This design was run with a modified .lib file in place of the original IHP SG13G2 PDK's. Gate delays, capacitances and power were changed (see the excerpt below), so these are not the results of the original IHP SG13G2. The PDK's .lef, .gds and wire RC files are unchanged.

[config.mk]
export PLATFORM = ihp-sg13g2
export DESIGN_NAME = skeeball_game_ctrl
export DESIGN_NICKNAME = d
export VERILOG_FILES = /design/src/rtl/skeeball_pkg.sv /design/src/rtl/skeeball_debounce.sv /design/src/rtl/skeeball_game_ctrl.sv
export SDC_FILE = /design/constraint.sdc
export NUM_CORES = 1
export LEC_CHECK = 0
export ABC_AREA = 1
export BUFFER_PORTS_ARGS = -buffer_cell sg13g2_buf_4
export CAP_MARGIN = 5
export CORE_UTILIZATION = 45
export DETAILED_ROUTE_END_ITERATION = 10
export LIB_FILES = /design/modified/sg13g2_stdcell_typ_1p20V_25C.lib
export PLACE_DENSITY = 0.74
export SLEW_MARGIN = 20
export SYNTH_ARGS = -nofsm -noshare
export SYNTH_HDL_FRONTEND = slang
export SYNTH_SLANG_ARGS = --single-unit
[constraint.sdc]
create_clock -name clk -period 1.4 [get_ports clk]
set_clock_uncertainty 0.05 [all_clocks]
set_input_delay 0.07 -clock clk [delete_from_list [all_inputs] [get_ports clk]]
set_output_delay 0.07 -clock clk [all_outputs]
set_load 0.01 [all_outputs]
[src/rtl/skeeball_pkg.sv]
// Shared types and constants for the skee-ball front end: FSM states,
// hole bit positions and default game parameters.
package skeeball_pkg;

    typedef enum logic [1:0] {
        IDLE  = 2'd0,
        PLAY  = 2'd1,
        OVER  = 2'd2,
        CLEAR = 2'd3
    } state_t;

    localparam int NUM_HOLES = 7;
    localparam int HOLE_100  = 6;
    localparam int HOLE_50   = 5;
    localparam int HOLE_40   = 4;
    localparam int HOLE_30   = 3;
    localparam int HOLE_20   = 2;
    localparam int HOLE_10   = 1;
    localparam int HOLE_0    = 0;

    localparam int DEF_BALLS    = 9;
    localparam int DEF_DEBOUNCE = 4;
    localparam int DEF_LOCKOUT  = 8;

    // Keeps only the highest-value hole; later iterations override lower bits.
    function automatic logic [NUM_HOLES-1:0] prio_onehot(input logic [NUM_HOLES-1:0] evt);
        logic [NUM_HOLES-1:0] r;
        r = '0;
        for (int i = HOLE_0; i <= HOLE_100; i++) begin
            if (evt[i]) begin
                r    = '0;
                r[i] = 1'b1;
            end
        end
        return r;
    endfunction

endpackage

[src/rtl/skeeball_debounce.sv]
// Single hole sensor conditioner: 2-flop synchronizer, saturating run-length
// counter and rising-edge detect producing a one-cycle event.
module skeeball_debounce
    import skeeball_pkg::*;
#(
    parameter int DEBOUNCE_CYCLES = DEF_DEBOUNCE
) (
    input  logic clk,
    input  logic reset,
    input  logic i_sensor,
    output logic o_evt
);

    logic       r_sync1;
    logic       r_sync2;
    logic [3:0] r_cnt;
    logic       r_lvl_d;
    logic       w_lvl;

    assign w_lvl = (r_cnt == 4'(DEBOUNCE_CYCLES));
    assign o_evt = w_lvl & ~r_lvl_d;

    always_ff @(posedge clk) begin
        if (reset) begin
            r_sync1 <= 1'b0;
            r_sync2 <= 1'b0;
            r_cnt   <= '0;
            r_lvl_d <= 1'b0;
        end else begin
            r_sync1 <= i_sensor;
            r_sync2 <= r_sync1;
            if (!r_sync2) begin
                r_cnt <= '0;
            end else if (!w_lvl) begin
                r_cnt <= r_cnt + 4'd1;
            end
            r_lvl_d <= w_lvl;
        end
    end

endmodule

[src/rtl/skeeball_game_ctrl.sv]
// Skee-ball game controller: debounces seven hole sensors, emits one-hot hit
// pulses and sequences IDLE/PLAY/OVER/CLEAR. Optional macro SKEEBALL_LOCKOUT_EN.
//
// state | meaning
// IDLE  | no game, playstate low (score cleared)
// PLAY  | counting balls, hits forwarded to accumulator
// OVER  | all balls used, score held visible, hits dropped
// CLEAR | one cycle of playstate low to wipe the score before a new game
module skeeball_game_ctrl
    import skeeball_pkg::*;
#(
    parameter int BALLS           = DEF_BALLS,
    parameter int DEBOUNCE_CYCLES = DEF_DEBOUNCE
`ifdef SKEEBALL_LOCKOUT_EN
    ,
    parameter int LOCKOUT_CYCLES  = DEF_LOCKOUT
`endif
) (
    input  logic                 clk,
    input  logic                 reset,
    input  logic                 start,
    input  logic [NUM_HOLES-1:0] sensor,
    output logic                 playstate,
    output logic [NUM_HOLES-1:0] hit,
    output logic [3:0]           balls_left,
    output logic                 game_over
);

    state_t               r_state;
    logic                 r_playstate;
    logic [NUM_HOLES-1:0] r_hit;
    logic [3:0]           r_balls;
    logic                 r_game_over;

    logic [NUM_HOLES-1:0] w_evt;
    logic [NUM_HOLES-1:0] w_sel;
    logic                 w_lock_busy;
    logic                 w_accept;

    for (genvar g = 0; g < NUM_HOLES; g++) begin : g_db
        skeeball_debounce #(
            .DEBOUNCE_CYCLES(DEBOUNCE_CYCLES)
        ) u_db (
            .clk     (clk),
            .reset   (reset),
            .i_sensor(sensor[g]),
            .o_evt   (w_evt[g])
        );
    end

    assign w_sel    = prio_onehot(w_evt);
    assign w_accept = (r_state == PLAY) && (w_evt != '0) && !w_lock_busy;

`ifdef SKEEBALL_LOCKOUT_EN
    logic [7:0] r_lock;

    assign w_lock_busy = (r_lock != 8'd0);

    // Window covers the LOCKOUT_CYCLES event cycles following an accepted one.
    always_ff @(posedge clk) begin
        if (reset || (r_state != PLAY)) begin
            r_lock <= 8'd0;
        end else if (w_accept) begin
            r_lock <= 8'(LOCKOUT_CYCLES);
        end else if (w_lock_busy) begin
            r_lock <= r_lock - 8'd1;
        end
    end
`else
    assign w_lock_busy = 1'b0;
`endif

    always_ff @(posedge clk) begin
        if (reset) begin
            r_state     <= IDLE;
            r_playstate <= 1'b0;
            r_hit       <= '0;
            r_balls     <= '0;
            r_game_over <= 1'b0;
        end else begin
            r_hit <= '0;
            case (r_state)
                IDLE: begin
                    r_playstate <= 1'b0;
                    r_game_over <= 1'b0;
                    if (start) begin
                        r_state     <= PLAY;
                        r_playstate <= 1'b1;
                        r_balls     <= 4'(BALLS);
                    end
                end
                PLAY: begin
                    r_playstate <= 1'b1;
                    if (w_accept) begin
                        r_hit <= w_sel;
                        if (r_balls != 4'd0) begin
                            r_balls <= r_balls - 4'd1;
                        end
                        if (r_balls <= 4'd1) begin
                            r_state     <= OVER;
                            r_game_over <= 1'b1;
                        end
                    end
                end
                OVER: begin
                    r_playstate <= 1'b1;
                    r_game_over <= 1'b1;
                    if (start) begin
                        r_state     <= CLEAR;
                        r_playstate <= 1'b0;
                        r_game_over <= 1'b0;
                        r_balls     <= 4'(BALLS);
                    end
                end
                CLEAR: begin
                    r_state     <= PLAY;
                    r_playstate <= 1'b1;
                    r_game_over <= 1'b0;
                    r_balls     <= 4'(BALLS);
                end
                default: begin
                    r_state     <= IDLE;
                    r_playstate <= 1'b0;
                    r_game_over <= 1'b0;
                end
            endcase
        end
    end

    assign playstate  = r_playstate;
    assign hit        = r_hit;
    assign balls_left = r_balls;
    assign game_over  = r_game_over;

endmodule

[ihp-sg13g2_excerpts/config.mk]
# From ihp-sg13g2/config.mk (excerpt)
# A value set with ?= is a default, which the design's own settings replace.
export DONT_USE_CELLS += \
sg13g2_lgcp_1 \
sg13g2_sighold \
sg13g2_slgcp_1 \
sg13g2_dfrbp_2
export MIN_ROUTING_LAYER    ?= Metal2
export MAX_ROUTING_LAYER    ?= Metal5
[ihp-sg13g2_excerpts/tech.lef]
# From ihp-sg13g2/lef/sg13g2_tech.lef (excerpt)
LAYER Metal1
  TYPE ROUTING ;
  DIRECTION HORIZONTAL ;
  PITCH 0.42 ;
  WIDTH 0.16 ;
END Metal1
LAYER Metal2
  TYPE ROUTING ;
  DIRECTION VERTICAL ;
  PITCH 0.48 ;
  WIDTH 0.20 ;
END Metal2
LAYER Metal3
  TYPE ROUTING ;
  DIRECTION HORIZONTAL ;
  PITCH 0.42 ;
  WIDTH 0.20 ;
END Metal3
LAYER Metal4
  TYPE ROUTING ;
  DIRECTION VERTICAL ;
  PITCH 0.48 ;
  WIDTH 0.20 ;
END Metal4
LAYER Metal5
  TYPE ROUTING ;
  DIRECTION HORIZONTAL ;
  PITCH 0.42 ;
  WIDTH 0.20 ;
END Metal5
# From ihp-sg13g2/lef/sg13g2_stdcell.lef (excerpt)
SITE CoreSite
  CLASS CORE ;
  SIZE 0.48 BY 3.78 ;
END CoreSite
[ihp-sg13g2_excerpts/setRC.tcl]
# From ihp-sg13g2/setRC.tcl (excerpt)
# Resistance in kohm and capacitance in pF, per um of wire. Final timing uses extracted values instead.
set_layer_rc -layer Metal2 -resistance 2.53519E-03 -capacitance 1.69121E-04
set_layer_rc -layer Metal3 -resistance 1.54329E-03 -capacitance 1.82832E-04
set_layer_rc -layer Metal4 -resistance 6.31424E-04 -capacitance 1.66454E-04
set_layer_rc -layer Metal5 -resistance 6.84051E-04 -capacitance 8.57431E-05
set_wire_rc -signal -resistance 2.07259E-03 -capacitance 1.73072E-04
set_wire_rc -clock -resistance 2.48603E-03 -capacitance 1.44812E-04
[ihp-sg13g2_excerpts/modified/cells.lib]
/* modified .lib (not the original values) */
/* An excerpt, not the whole library; the values are the modified ones that the flow read. It holds,
   for a selection of cell families, the type with the most instances after synthesis. Some cells of
   the worst setup path after synthesis are included. Some of that path's arcs have their delay
   table, with only the index points near the path's slews and loads. Further tables are examples,
   with their first few index points only. Everything else is left out. */
/* /design/modified/sg13g2_stdcell_typ_1p20V_25C.lib (modified) */
library (sg13g2_stdcell_typ_1p20V_25C) {
  delay_model : table_lookup;
  capacitive_load_unit (1,pf);
  leakage_power_unit : "1pW";
  time_unit : "1ns";
  voltage_unit : "1V";
  input_threshold_pct_fall : 50;
  input_threshold_pct_rise : 50;
  nom_voltage : 1.2;
  output_threshold_pct_fall : 50;
  output_threshold_pct_rise : 50;
  slew_lower_threshold_pct_fall : 20;
  slew_lower_threshold_pct_rise : 20;
  slew_upper_threshold_pct_fall : 80;
  slew_upper_threshold_pct_rise : 80;
  power_lut_template (POWER_7x7ds1) {
    variable_1 : input_transition_time;
    variable_2 : total_output_net_capacitance;
  }
  lu_table_template (TIMING_DELAY_7x7ds1) {
    variable_1 : input_net_transition;
    variable_2 : total_output_net_capacitance;
  }
  power_lut_template (passive_POWER_7x1ds1) {
    variable_1 : input_transition_time;
  }
  cell (sg13g2_a21oi_1) {
    area : 9.072;
    cell_leakage_power : 108.753;
    pin (Y) {
      direction : "output";
      function : "!((A1*A2)+B1)";
      timing () {
        related_pin : "A1";
        timing_sense : negative_unate;
        timing_type : combinational;
        cell_rise (TIMING_DELAY_7x7ds1) {
          index_1 ("0.0186, 0.0966, 0.174");
          index_2 ("0.001, 0.0234, 0.039");
          values ( \
            "0.0572304, 0.218018, 0.327858", \
            "0.0886303, 0.257618, 0.367975", \
            "0.105819, 0.290911, 0.402673" \
          );
        }
      }
    }
    pin (A1) {
      direction : "input";
      capacitance : 0.00382768;
    }
    pin (A2) {
      direction : "input";
      capacitance : 0.00387285;
    }
    pin (B1) {
      direction : "input";
      capacitance : 0.00365543;
    }
  }
  cell (sg13g2_and2_1) {
    area : 9.072;
    cell_leakage_power : 202.287;
    pin (X) {
      direction : "output";
      function : "(A*B)";
    }
    pin (A) {
      direction : "input";
      capacitance : 0.0029748;
    }
    pin (B) {
      direction : "input";
      capacitance : 0.00296726;
    }
  }
  cell (sg13g2_and3_1) {
    area : 12.7008;
    pin (X) {
      direction : "output";
      function : "(A*B*C)";
      timing () {
        related_pin : "C";
        timing_sense : positive_unate;
        timing_type : combinational;
        cell_fall (TIMING_DELAY_7x7ds1) {
          index_1 ("0.174, 0.3294, 0.6408");
          index_2 ("0.001, 0.0234");
          values ( \
            "0.133672, 0.194448", \
            "0.171955, 0.236009", \
            "0.224921, 0.29634" \
          );
        }
      }
    }
    pin (A) {
      direction : "input";
      capacitance : 0.00296679;
    }
    pin (B) {
      direction : "input";
      capacitance : 0.00294186;
    }
    pin (C) {
      direction : "input";
      capacitance : 0.0029513;
    }
  }
  cell (sg13g2_buf_1) {
    area : 7.2576;
    cell_leakage_power : 169.888;
    pin (X) {
      direction : "output";
      function : "A";
      timing () {
        related_pin : "A";
        timing_sense : positive_unate;
        timing_type : combinational;
        cell_rise (TIMING_DELAY_7x7ds1) {
          index_1 ("0.0186, 0.0966");
          index_2 ("0.001, 0.0234");
          values ( \
            "0.0452278, 0.104937", \
            "0.0755066, 0.135797" \
          );
        }
      }
    }
    pin (A) {
      direction : "input";
      capacitance : 0.00303294;
    }
  }
  cell (sg13g2_dfrbpq_1) {
    area : 48.9888;
    cell_leakage_power : 1010.82;
    pin (Q) {
      direction : "output";
      function : "IQ";
      timing () {
        related_pin : "CLK";
        timing_sense : non_unate;
        timing_type : rising_edge;
        cell_rise (TIMING_DELAY_7x7ds1) {
          index_1 ("0.0186, 0.0966");
          index_2 ("0.001, 0.0234");
          values ( \
            "0.176633, 0.250358", \
            "0.219088, 0.293463" \
          );
        }
      }
    }
    pin (CLK) {
      direction : "input";
      capacitance : 0.00379446;
      internal_power () {
        rise_power (passive_POWER_7x1ds1) {
          index_1 ("0.0186, 0.0966");
          values ( \
            "0.0138085, 0.0133256" \
          );
        }
      }
    }
    pin (D) {
      direction : "input";
      capacitance : 0.00194488;
    }
    pin (RESET_B) {
      direction : "input";
      capacitance : 0.00696872;
    }
    ff (IQ,IQN) {
      clear : "RESET_B'";
      clocked_on : "CLK";
      next_state : "D";
    }
  }
  cell (sg13g2_inv_1) {
    area : 5.4432;
    cell_leakage_power : 95.1348;
    pin (Y) {
      direction : "output";
      function : "!(A)";
      internal_power () {
        related_pin : "A";
        rise_power (POWER_7x7ds1) {
          index_1 ("0.0186, 0.0966, 0.174");
          index_2 ("0.001, 0.0234");
          values ( \
            "0.00165502, 0.00212826", \
            "0.00165453, 0.00186483", \
            "0.00185453, 0.00180411" \
          );
        }
      }
    }
    pin (A) {
      direction : "input";
      capacitance : 0.0028101;
    }
  }
  cell (sg13g2_inv_4) {
    area : 10.8864;
    pin (Y) {
      direction : "output";
      function : "!(A)";
      timing () {
        related_pin : "A";
        timing_sense : negative_unate;
        timing_type : combinational;
        cell_fall (TIMING_DELAY_7x7ds1) {
          index_1 ("0.0186, 0.0966");
          index_2 ("0.001, 0.0936");
          values ( \
            "0.0258607, 0.114662", \
            "0.0508487, 0.187106" \
          );
        }
      }
    }
    pin (A) {
      direction : "input";
      capacitance : 0.0109967;
    }
  }
  cell (sg13g2_nand2_1) {
    area : 7.2576;
    cell_leakage_power : 161.679;
    pin (Y) {
      direction : "output";
      function : "!(A*B)";
    }
    pin (A) {
      direction : "input";
      capacitance : 0.00279935;
    }
    pin (B) {
      direction : "input";
      capacitance : 0.00288878;
    }
  }
  cell (sg13g2_nand2_2) {
    area : 10.8864;
    pin (Y) {
      direction : "output";
      function : "!(A*B)";
      timing () {
        related_pin : "A";
        timing_sense : negative_unate;
        timing_type : combinational;
        cell_fall (TIMING_DELAY_7x7ds1) {
          index_1 ("0.0186, 0.0966");
          index_2 ("0.001, 0.0468");
          values ( \
            "0.0408057, 0.188876", \
            "0.0715364, 0.249731" \
          );
        }
      }
    }
    pin (A) {
      direction : "input";
      capacitance : 0.00542387;
    }
    pin (B) {
      direction : "input";
      capacitance : 0.00554174;
    }
  }
  cell (sg13g2_nor2_1) {
    area : 7.2576;
    cell_leakage_power : 136.824;
    pin (Y) {
      direction : "output";
      function : "!(A+B)";
      internal_power () {
        related_pin : "B";
        rise_power (POWER_7x7ds1) {
          index_1 ("0.0186, 0.0966");
          index_2 ("0.001, 0.0234");
          values ( \
            "0.00193233, 0.00229375", \
            "0.00186016, 0.00207464" \
          );
        }
      }
    }
    pin (A) {
      direction : "input";
      capacitance : 0.00361841;
    }
    pin (B) {
      direction : "input";
      capacitance : 0.00347368;
    }
  }
  cell (sg13g2_nor2b_2) {
    area : 12.7008;
    pin (Y) {
      direction : "output";
      function : "!(A+!B_N)";
      timing () {
        related_pin : "A";
        timing_sense : negative_unate;
        timing_type : combinational;
        cell_rise (TIMING_DELAY_7x7ds1) {
          index_1 ("0.0186, 0.0966");
          index_2 ("0.001, 0.0468");
          values ( \
            "0.0365591, 0.198632", \
            "0.0610533, 0.240669" \
          );
        }
      }
    }
    pin (A) {
      direction : "input";
      capacitance : 0.00674926;
    }
    pin (B_N) {
      direction : "input";
      capacitance : 0.00318976;
    }
  }
  cell (sg13g2_o21ai_1) {
    area : 9.072;
    cell_leakage_power : 155.767;
    pin (Y) {
      direction : "output";
      function : "!((A1+A2)*B1)";
      timing () {
        related_pin : "A1";
        timing_sense : negative_unate;
        timing_type : combinational;
        cell_rise (TIMING_DELAY_7x7ds1) {
          index_1 ("0.0186, 0.0966, 0.174");
          index_2 ("0.001, 0.0234, 0.039");
          values ( \
            "0.0675099, 0.225863, 0.334294", \
            "0.0963018, 0.258592, 0.367309", \
            "0.115023, 0.286603, 0.395717" \
          );
        }
      }
    }
    pin (A1) {
      direction : "input";
      capacitance : 0.0034727;
    }
    pin (A2) {
      direction : "input";
      capacitance : 0.00344082;
    }
    pin (B1) {
      direction : "input";
      capacitance : 0.00330592;
    }
  }
  cell (sg13g2_tiehi) {
    area : 7.2576;
    cell_leakage_power : 68.518;
    pin (L_HI) {
      direction : "output";
      function : "1";
    }
  }
  cell (sg13g2_xnor2_1) {
    area : 14.5152;
    cell_leakage_power : 200.61;
    pin (Y) {
      direction : "output";
      function : "!(A^B)";
      timing () {
        related_pin : "A";
        timing_sense : non_unate;
        timing_type : combinational;
        cell_rise (TIMING_DELAY_7x7ds1) {
          index_1 ("0.0186, 0.0966, 0.174");
          index_2 ("0.001, 0.0234, 0.039");
          values ( \
            "0.0609236, 0.208785, 0.309509", \
            "0.0917703, 0.244813, 0.345944", \
            "0.110933, 0.275931, 0.377936" \
          );
        }
      }
    }
    pin (A) {
      direction : "input";
      capacitance : 0.00792672;
    }
    pin (B) {
      direction : "input";
      capacitance : 0.00717452;
    }
  }
}
The following results are with the modified .lib, not the original.
Word level (Yosys, flattened, before mapping) --
Index checks and enable logic that the tools add are counted.
Cells by class: add/subtract/negate cells 8, multiply operators 0, div/mod/pow operators 0, magnitude comparators 1, equality and inequality tests 16, shift-type cells 0, muxes and demuxes 22, bitwise operators 23, reduce and logical (&&, ||, !) cells 24
Operators by type and width (number):
- 7-bit 2-to-1 mux | 6
- 4-bit by 1-bit adder with 4-bit output, second input constant | 7
- 4-bit by 3-bit == test with 1-bit output, second input constant | 7
- 2-bit OR reduction | 10
- 1-bit inverter | 16
- 4-bit 2-to-1 mux | 3
- 4-bit case mux with 3 select lines | 1
- 9-bit OR reduction | 1
- 2-bit 2-to-1 mux | 4
- 2-bit by 1-bit != test with 1-bit output, second input constant | 4
- 2-bit case mux with 4 select lines | 1
- 8-bit OR reduction | 1
- 1-bit bitwise AND | 7
- 7-bit nonzero test | 1
- 7-bit OR reduction | 1
- 1-bit case mux with 3 select lines | 2
- 6-bit OR reduction | 1
- 1-bit 2-to-1 mux | 5
- 5-bit OR reduction | 1
- 2-bit == test, second input constant | 2
- 4-bit by 1-bit <= comparator with 1-bit output, second input constant | 1
- 2-bit != test, second input constant | 2
- 4-bit AND reduction | 1
- 4-bit nonzero test | 1
- 8 further kinds | 8
Storage, ports and cells: register bits 64, bits in latches 0, memory bits (writable) 0, ROM bits 0, output and inout bits 13, word-level logic and storage cells 133, memories 0

Longest topological paths before layout --
word-level depth 9, depth in mapped cells 10, mapped depth without buffers 10

By module --
A second synthesis with hierarchy kept.
Unflattened totals: cells, all modules 284, area total of the unflattened synthesis 5178.3 um^2
By module, submodules not included:
- skeeball_debounce | times used 7, cells an instance 28, area an instance 542.5 um^2
- skeeball_game_ctrl | times used 1, cells an instance 88, area an instance 1380.8 um^2

Worst setup path after synthesis --
No wires, ideal clock.
path type reg2reg, from register g_db[6].u_db.r_cnt[2], to register r_hit[2] (netlist: hit[2]), setup time 158 ps, data arrival time 1139 ps, slack 53 ps, cell stages (with the launch flop) 10, buffers on the path 0, period minus slack after synthesis 1347 ps, path through dfrbpq_1 > inv_4 > nor2_2 > nand3_1 > and3_1 > nand2_2 > nand2_2 > nor2b_2 > nand2_2 > nor3_1
On the way: cells in the longest elaborated chain, start to end 6
Ends and longest elaborated chain:
- start, declared | RTL line skeeball_debounce.sv:16 | logic [3:0] r_cnt;
- start signal, assigned | RTL line skeeball_debounce.sv:35 | r_cnt <= r_cnt + 4'd1;
- 4-bit by 3-bit == test with 1-bit output (*) | RTL line skeeball_debounce.sv:20 | assign w_lvl = (r_cnt == 4'(DEBOUNCE_CYCLES));
- 1-bit bitwise AND (*) | RTL line skeeball_debounce.sv:21 | assign o_evt = w_lvl & ~r_lvl_d;
- 7-bit nonzero test | RTL line skeeball_game_ctrl.sv:52 | assign w_accept = (r_state == PLAY) && (w_evt != '0) && !w_lock_busy;
- 1-bit logical AND | RTL line skeeball_game_ctrl.sv:52
- 1-bit inverter (no line)
- 7-bit OR reduction (no line) (*)
- end signal, assigned | RTL line skeeball_game_ctrl.sv:95 | r_hit <= w_sel;
- end, declared | RTL line skeeball_game_ctrl.sv:31 | logic [NUM_HOLES-1:0] r_hit;
Mark *: on every way between the ends. The rest lies on a longest branch, timed or not. A chain may end at the register's enable or synchronous reset.

Worst setup path after layout --
from register g_db[4].u_db.r_cnt[2], to register r_hit[0] (netlist: hit[0])
On the way: cells in the longest elaborated chain, start to end 6
Ends and longest elaborated chain (RTL line):
- start, declared | skeeball_debounce.sv:16
- start signal, assigned | skeeball_debounce.sv:35
- 4-bit by 3-bit == test with 1-bit output (*) | skeeball_debounce.sv:20
- 1-bit bitwise AND (*) | skeeball_debounce.sv:21
- 7-bit nonzero test | skeeball_game_ctrl.sv:52
- 1-bit logical AND | skeeball_game_ctrl.sv:52
- 1-bit inverter (no line)
- 9-bit OR reduction (no line) (*)
Marked as above.

The excerpt's cells in the synthesized netlist --
Instances and area:
- dfrbpq_1 | number 64, total area 3135.3 um^2
- nor2_1 | number 48, total area 348.4 um^2
- inv_1 | number 37, total area 201.4 um^2
- nand2_1 | number 23, total area 166.9 um^2
- a21oi_1 | number 12, total area 108.9 um^2
- o21ai_1 | number 12, total area 108.9 um^2
- and2_1 | number 6, total area 54.4 um^2
- nand2_2 | number 5, total area 54.4 um^2
- and3_1 | number 3, total area 38.1 um^2
- buf_1 | number 3, total area 21.8 um^2
- inv_4 | number 2, total area 21.8 um^2
- xnor2_1 | number 1, total area 14.5 um^2
- nor2b_2 | number 1, total area 12.7 um^2
- tiehi | number 1, total area 7.3 um^2
- types not in the excerpt (8) | number 70, total area 651.4 um^2
- all cells | number 288, total area 4946.1 um^2

Slew, load and delay along the worst setup path after synthesis --
No wires, ideal clock.
Start of the path: path type reg2reg, clock arrival at the launching flip-flop 0.0000 ns
Arc by arc:
- dfrbpq_1 | pins CLK to Q, transitions rise to rise, input slew 0.0000 ns, output load 0.0148 pF, cell delay 0.2118 ns
- inv_4 | pins A to Y, transitions rise to fall, input slew 0.0791 ns, output load 0.0102 pF, cell delay 0.0577 ns
- nor2_2 | pins B to Y, transitions fall to rise, input slew 0.0384 ns, output load 0.0057 pF, cell delay 0.0609 ns
- nand3_1 | pins A to Y, transitions rise to fall, input slew 0.0534 ns, output load 0.0124 pF, cell delay 0.1875 ns
- and3_1 | pins C to X, transitions fall to fall, input slew 0.1884 ns, output load 0.0091 pF, cell delay 0.1594 ns
- nand2_2 | pins B to Y, transitions fall to rise, input slew 0.0439 ns, output load 0.0084 pF, cell delay 0.0647 ns
- nand2_2 | pins A to Y, transitions rise to fall, input slew 0.0514 ns, output load 0.0100 pF, cell delay 0.0851 ns
- nor2b_2 | pins A to Y, transitions fall to rise, input slew 0.0720 ns, output load 0.0114 pF, cell delay 0.0930 ns
- nand2_2 | pins A to Y, transitions rise to fall, input slew 0.0872 ns, output load 0.0135 pF, cell delay 0.1153 ns
- nor3_1 | pins C to Y, transitions fall to rise, input slew 0.0920 ns, output load 0.0019 pF, cell delay 0.1035 ns
At the end point: data arrival time 1.1389 ns, data required time 1.1915 ns, slack 0.0526 ns

The following results are with the modified .lib, not the original.
==> flow_summary.toml <==
[status]
status = "finished with violations"
violations = "max-fanout violations, negative setup slack"

[finish]
num-fill-cells = 539
final_cell_mix = "tiehi (64), dfrbpq_1 (59), buf_1 (52), nor2_1 (39), inv_1 (32)"
insertedDiodeCount = 0
layout-drive-gt1-share = 0.198
nNetsFinal = 466
final_area_um2 = 6770
syn_to_final_growth_pct = 36.9
final_common_cell = "tiehi"
final_cells = 454

[floorplan]
coreArea_um2 = 10600
die-area_um2 = 19600
die_width_um = 140
fp-row-count = 27
nWellTaps = 0
initial_core_util = 0.465
die_h_um = 140
io-pin-count = 23

[placed_design]
hpwl_um = 5240
portBuffers = 22
placed_cell_area_um2 = 6010
routabilityCongestion = 0.484
post-place-cells = 412

[sta]
slew_headroom = 0.897
tns_ps = -381
drv_fanout = 1
maxSlewViolCount = 0
fmax_mhz = 663
setup_slack_ps = -108
finalCriticalPeriod_ps = 1510
setup_viol_count_final = 7
finalHoldViolations = 0
rsz0062_at_grt = "yes"
worst_pin_slew_ps = 257
finalCritPeriodShare = 1.08
whs_ps = 194

[critical_path]
rrSetupSlack_ps = -110
cp_top_family = "simple AND/OR/NAND/NOR gates"
reg2reg_to = "hit[0]"
critPathMostFrequentCell = "nand2_2"
required_ps = 1540
arrival_ps = 1640
reg2regPathDepth = 11
critPathBufInv = 2
cp-start-kind = "register"
crit_type = "register to register"
crit_fanout = 3
cp_slowest_cell = "dfrbpq_1"
slowest_delay_ps = 210
r2r-start = "g_db[4].u_db.r_cnt[2]"
crit_chain = "inv_2 -> nor2_2 -> nand2_2 -> o21ai_1 -> nor2_2 -> nand2_2 -> nand2_2 -> nor2b_2 -> nand2_2 -> buf_2 -> nor3_2"
end_kind = "register"

[drt]
wl_metal3_um = 2880
drt-total-wl_um = 7270
drt_iter0_drc = 96
wire_per_inst_um = 16.0
drt_first_pass_iters = 4
route.detailed.drc = 0
viasPerCell = 4.71
topRoutingLayerUsed = "Metal4"
wl_metal2_um = 4200
metal4_length_um = 181
via_count = 2137
antenna_left = 0

[flow_run]
cap_violations = 0

[clock_network]
clock_sinks = 64
cts_buffer_depth = 2
cts_tree = "done"
path_clk_slew_ps = 30
clk_latency_ps = 340
cts_made_buffers = 17
htree_levels = 4
root_buffer = "buf_4"

[grt]
grt_overflow_total = 0
grt_max_degree = 17
grt_pass1_vias = 2258
antenna_found_initial = 0
grt_pass1_wl_um = 12400
grt_usage = 0.0567

[synth]
ys_seq_area_frac = 0.634
synth_cells = 288
avgSynthCellArea_um2 = 17.2
synth_seq_cells = 64
yosysWarnings = 1
syn_area_um2 = 4950
synthDistinctLibCells = 22

[pwr]
total_power_mw = 4.69
ir_drop_mv = 5.84
leakagePower_nw = 375
p_per_area_nw_per_um2 = 692

[hold_path]
min_to = "g_db[6].u_db.r_sync1"
hold_start = "sensor[6]"
hold_path.class = "input pin to register"
whs_path_depth = 3
-- power breakdown --
part / switching (mW) / internal (mW)
logic: 0.0958 / 0.0628
clock network: 0.603 / 0.770
registers: 0.0122 / 3.14
-- synthesized netlist by cell type (all sizes together) --
library cell / instances / share of area
a21o: 1 / 0.0026
a21oi: 12 / 0.022
and2: 6 / 0.011
and3: 3 / 0.0077
buf: 3 / 0.0044
dfrbpq: 64 / 0.63
inv: 41 / 0.048
nand2: 28 / 0.045
nand2b: 1 / 0.0018
nand3: 7 / 0.013
nor2: 56 / 0.088
nor2b: 20 / 0.037
nor3: 31 / 0.057
nor4: 1 / 0.0022
o21ai: 12 / 0.022
tiehi: 1 / 0.0015
xnor2: 1 / 0.0029
-- cell families after synthesis --
logic type,Yosys count,synth area share
XOR/XNOR,1,0.00293
AND/OR/NAND/NOR,153,0.263
flip-flops,64,0.634
buffers and inverters,44,0.0525
AO/OA/AOI/OAI,25,0.0466
other,1,0.00147
-- stage by stage --
| step | setup WS, ps | util |
|---|---|---|
| floorplan | 52.6 | - |
| CTS | -35.8 | 0.626 |
| global placement | -45.2 | 0.565 |
| detailed placement | -74.6 | 0.565 |
| global route | -207 | 0.637 |
| finish | -108 | 0.637 |
-- state kept, by name, indices dropped and copies added (netlist names) --
name and cells:
balls_left 4, g_db.u_db.r_cnt 28, g_db.u_db.r_lvl_d 7, g_db.u_db.r_sync1 7, g_db.u_db.r_sync2 7, game_over 1
hit 7, playstate 1, r_state 2
-- per-layer routing --
layer / vias to the layer above / track usage
Metal5: - / 0
Metal3: 31 / 0.0821
Metal4: 0 / 0.00167
Metal2: 875 / 0.152
Metal1: 1231 / -
-- tightest hold or removal path, stage by stage --
cell and delay [ps]:
dlygate4sd3_1 330, buf_4 70, nor2b_1 70
-- how the worst max path moves through the flow --
| stage | cells after the start | start | end |
|---|---|---|---|
| after CTS | 10 | g_db[4].u_db.r_cnt[2] | hit[1] |
| after global placement | 9 | g_db[5].u_db.r_cnt[1] | hit[0] |
| after global routing | 11 | g_db[4].u_db.r_cnt[2] | hit[0] |
| after detailed placement | 10 | g_db[5].u_db.r_cnt[2] | hit[1] |
| final | 11 | g_db[4].u_db.r_cnt[2] | hit[0] |
| after floorplan | 9 | g_db[6].u_db.r_cnt[2] | hit[2] |
-- layout make-up --
class | count | area, um^2 | area share
clock buffers | 17 | 392 | 0.0579
inverters | 41 | 250 | 0.0370
multi-input cells | 179 | 1620 | 0.240
flip-flops and latches | 64 | 3140 | 0.464
tie cells | 64 | 464 | 0.0686
repair buffers | 89 | 898 | 0.133
-- what timing repair did --
action | 4_1_cts | 5_1_grt
setup endpoints to repair | 9 | 13
hold endpoints to repair | 14 | 0
setup buffers | 9 | 9
pin swaps | 10 | 11
gates resized for setup | 12 | 20
hold buffers | 9 | 0
cloned | 0 | 0
No activity file was read; power rests on OpenSTA's default activity.
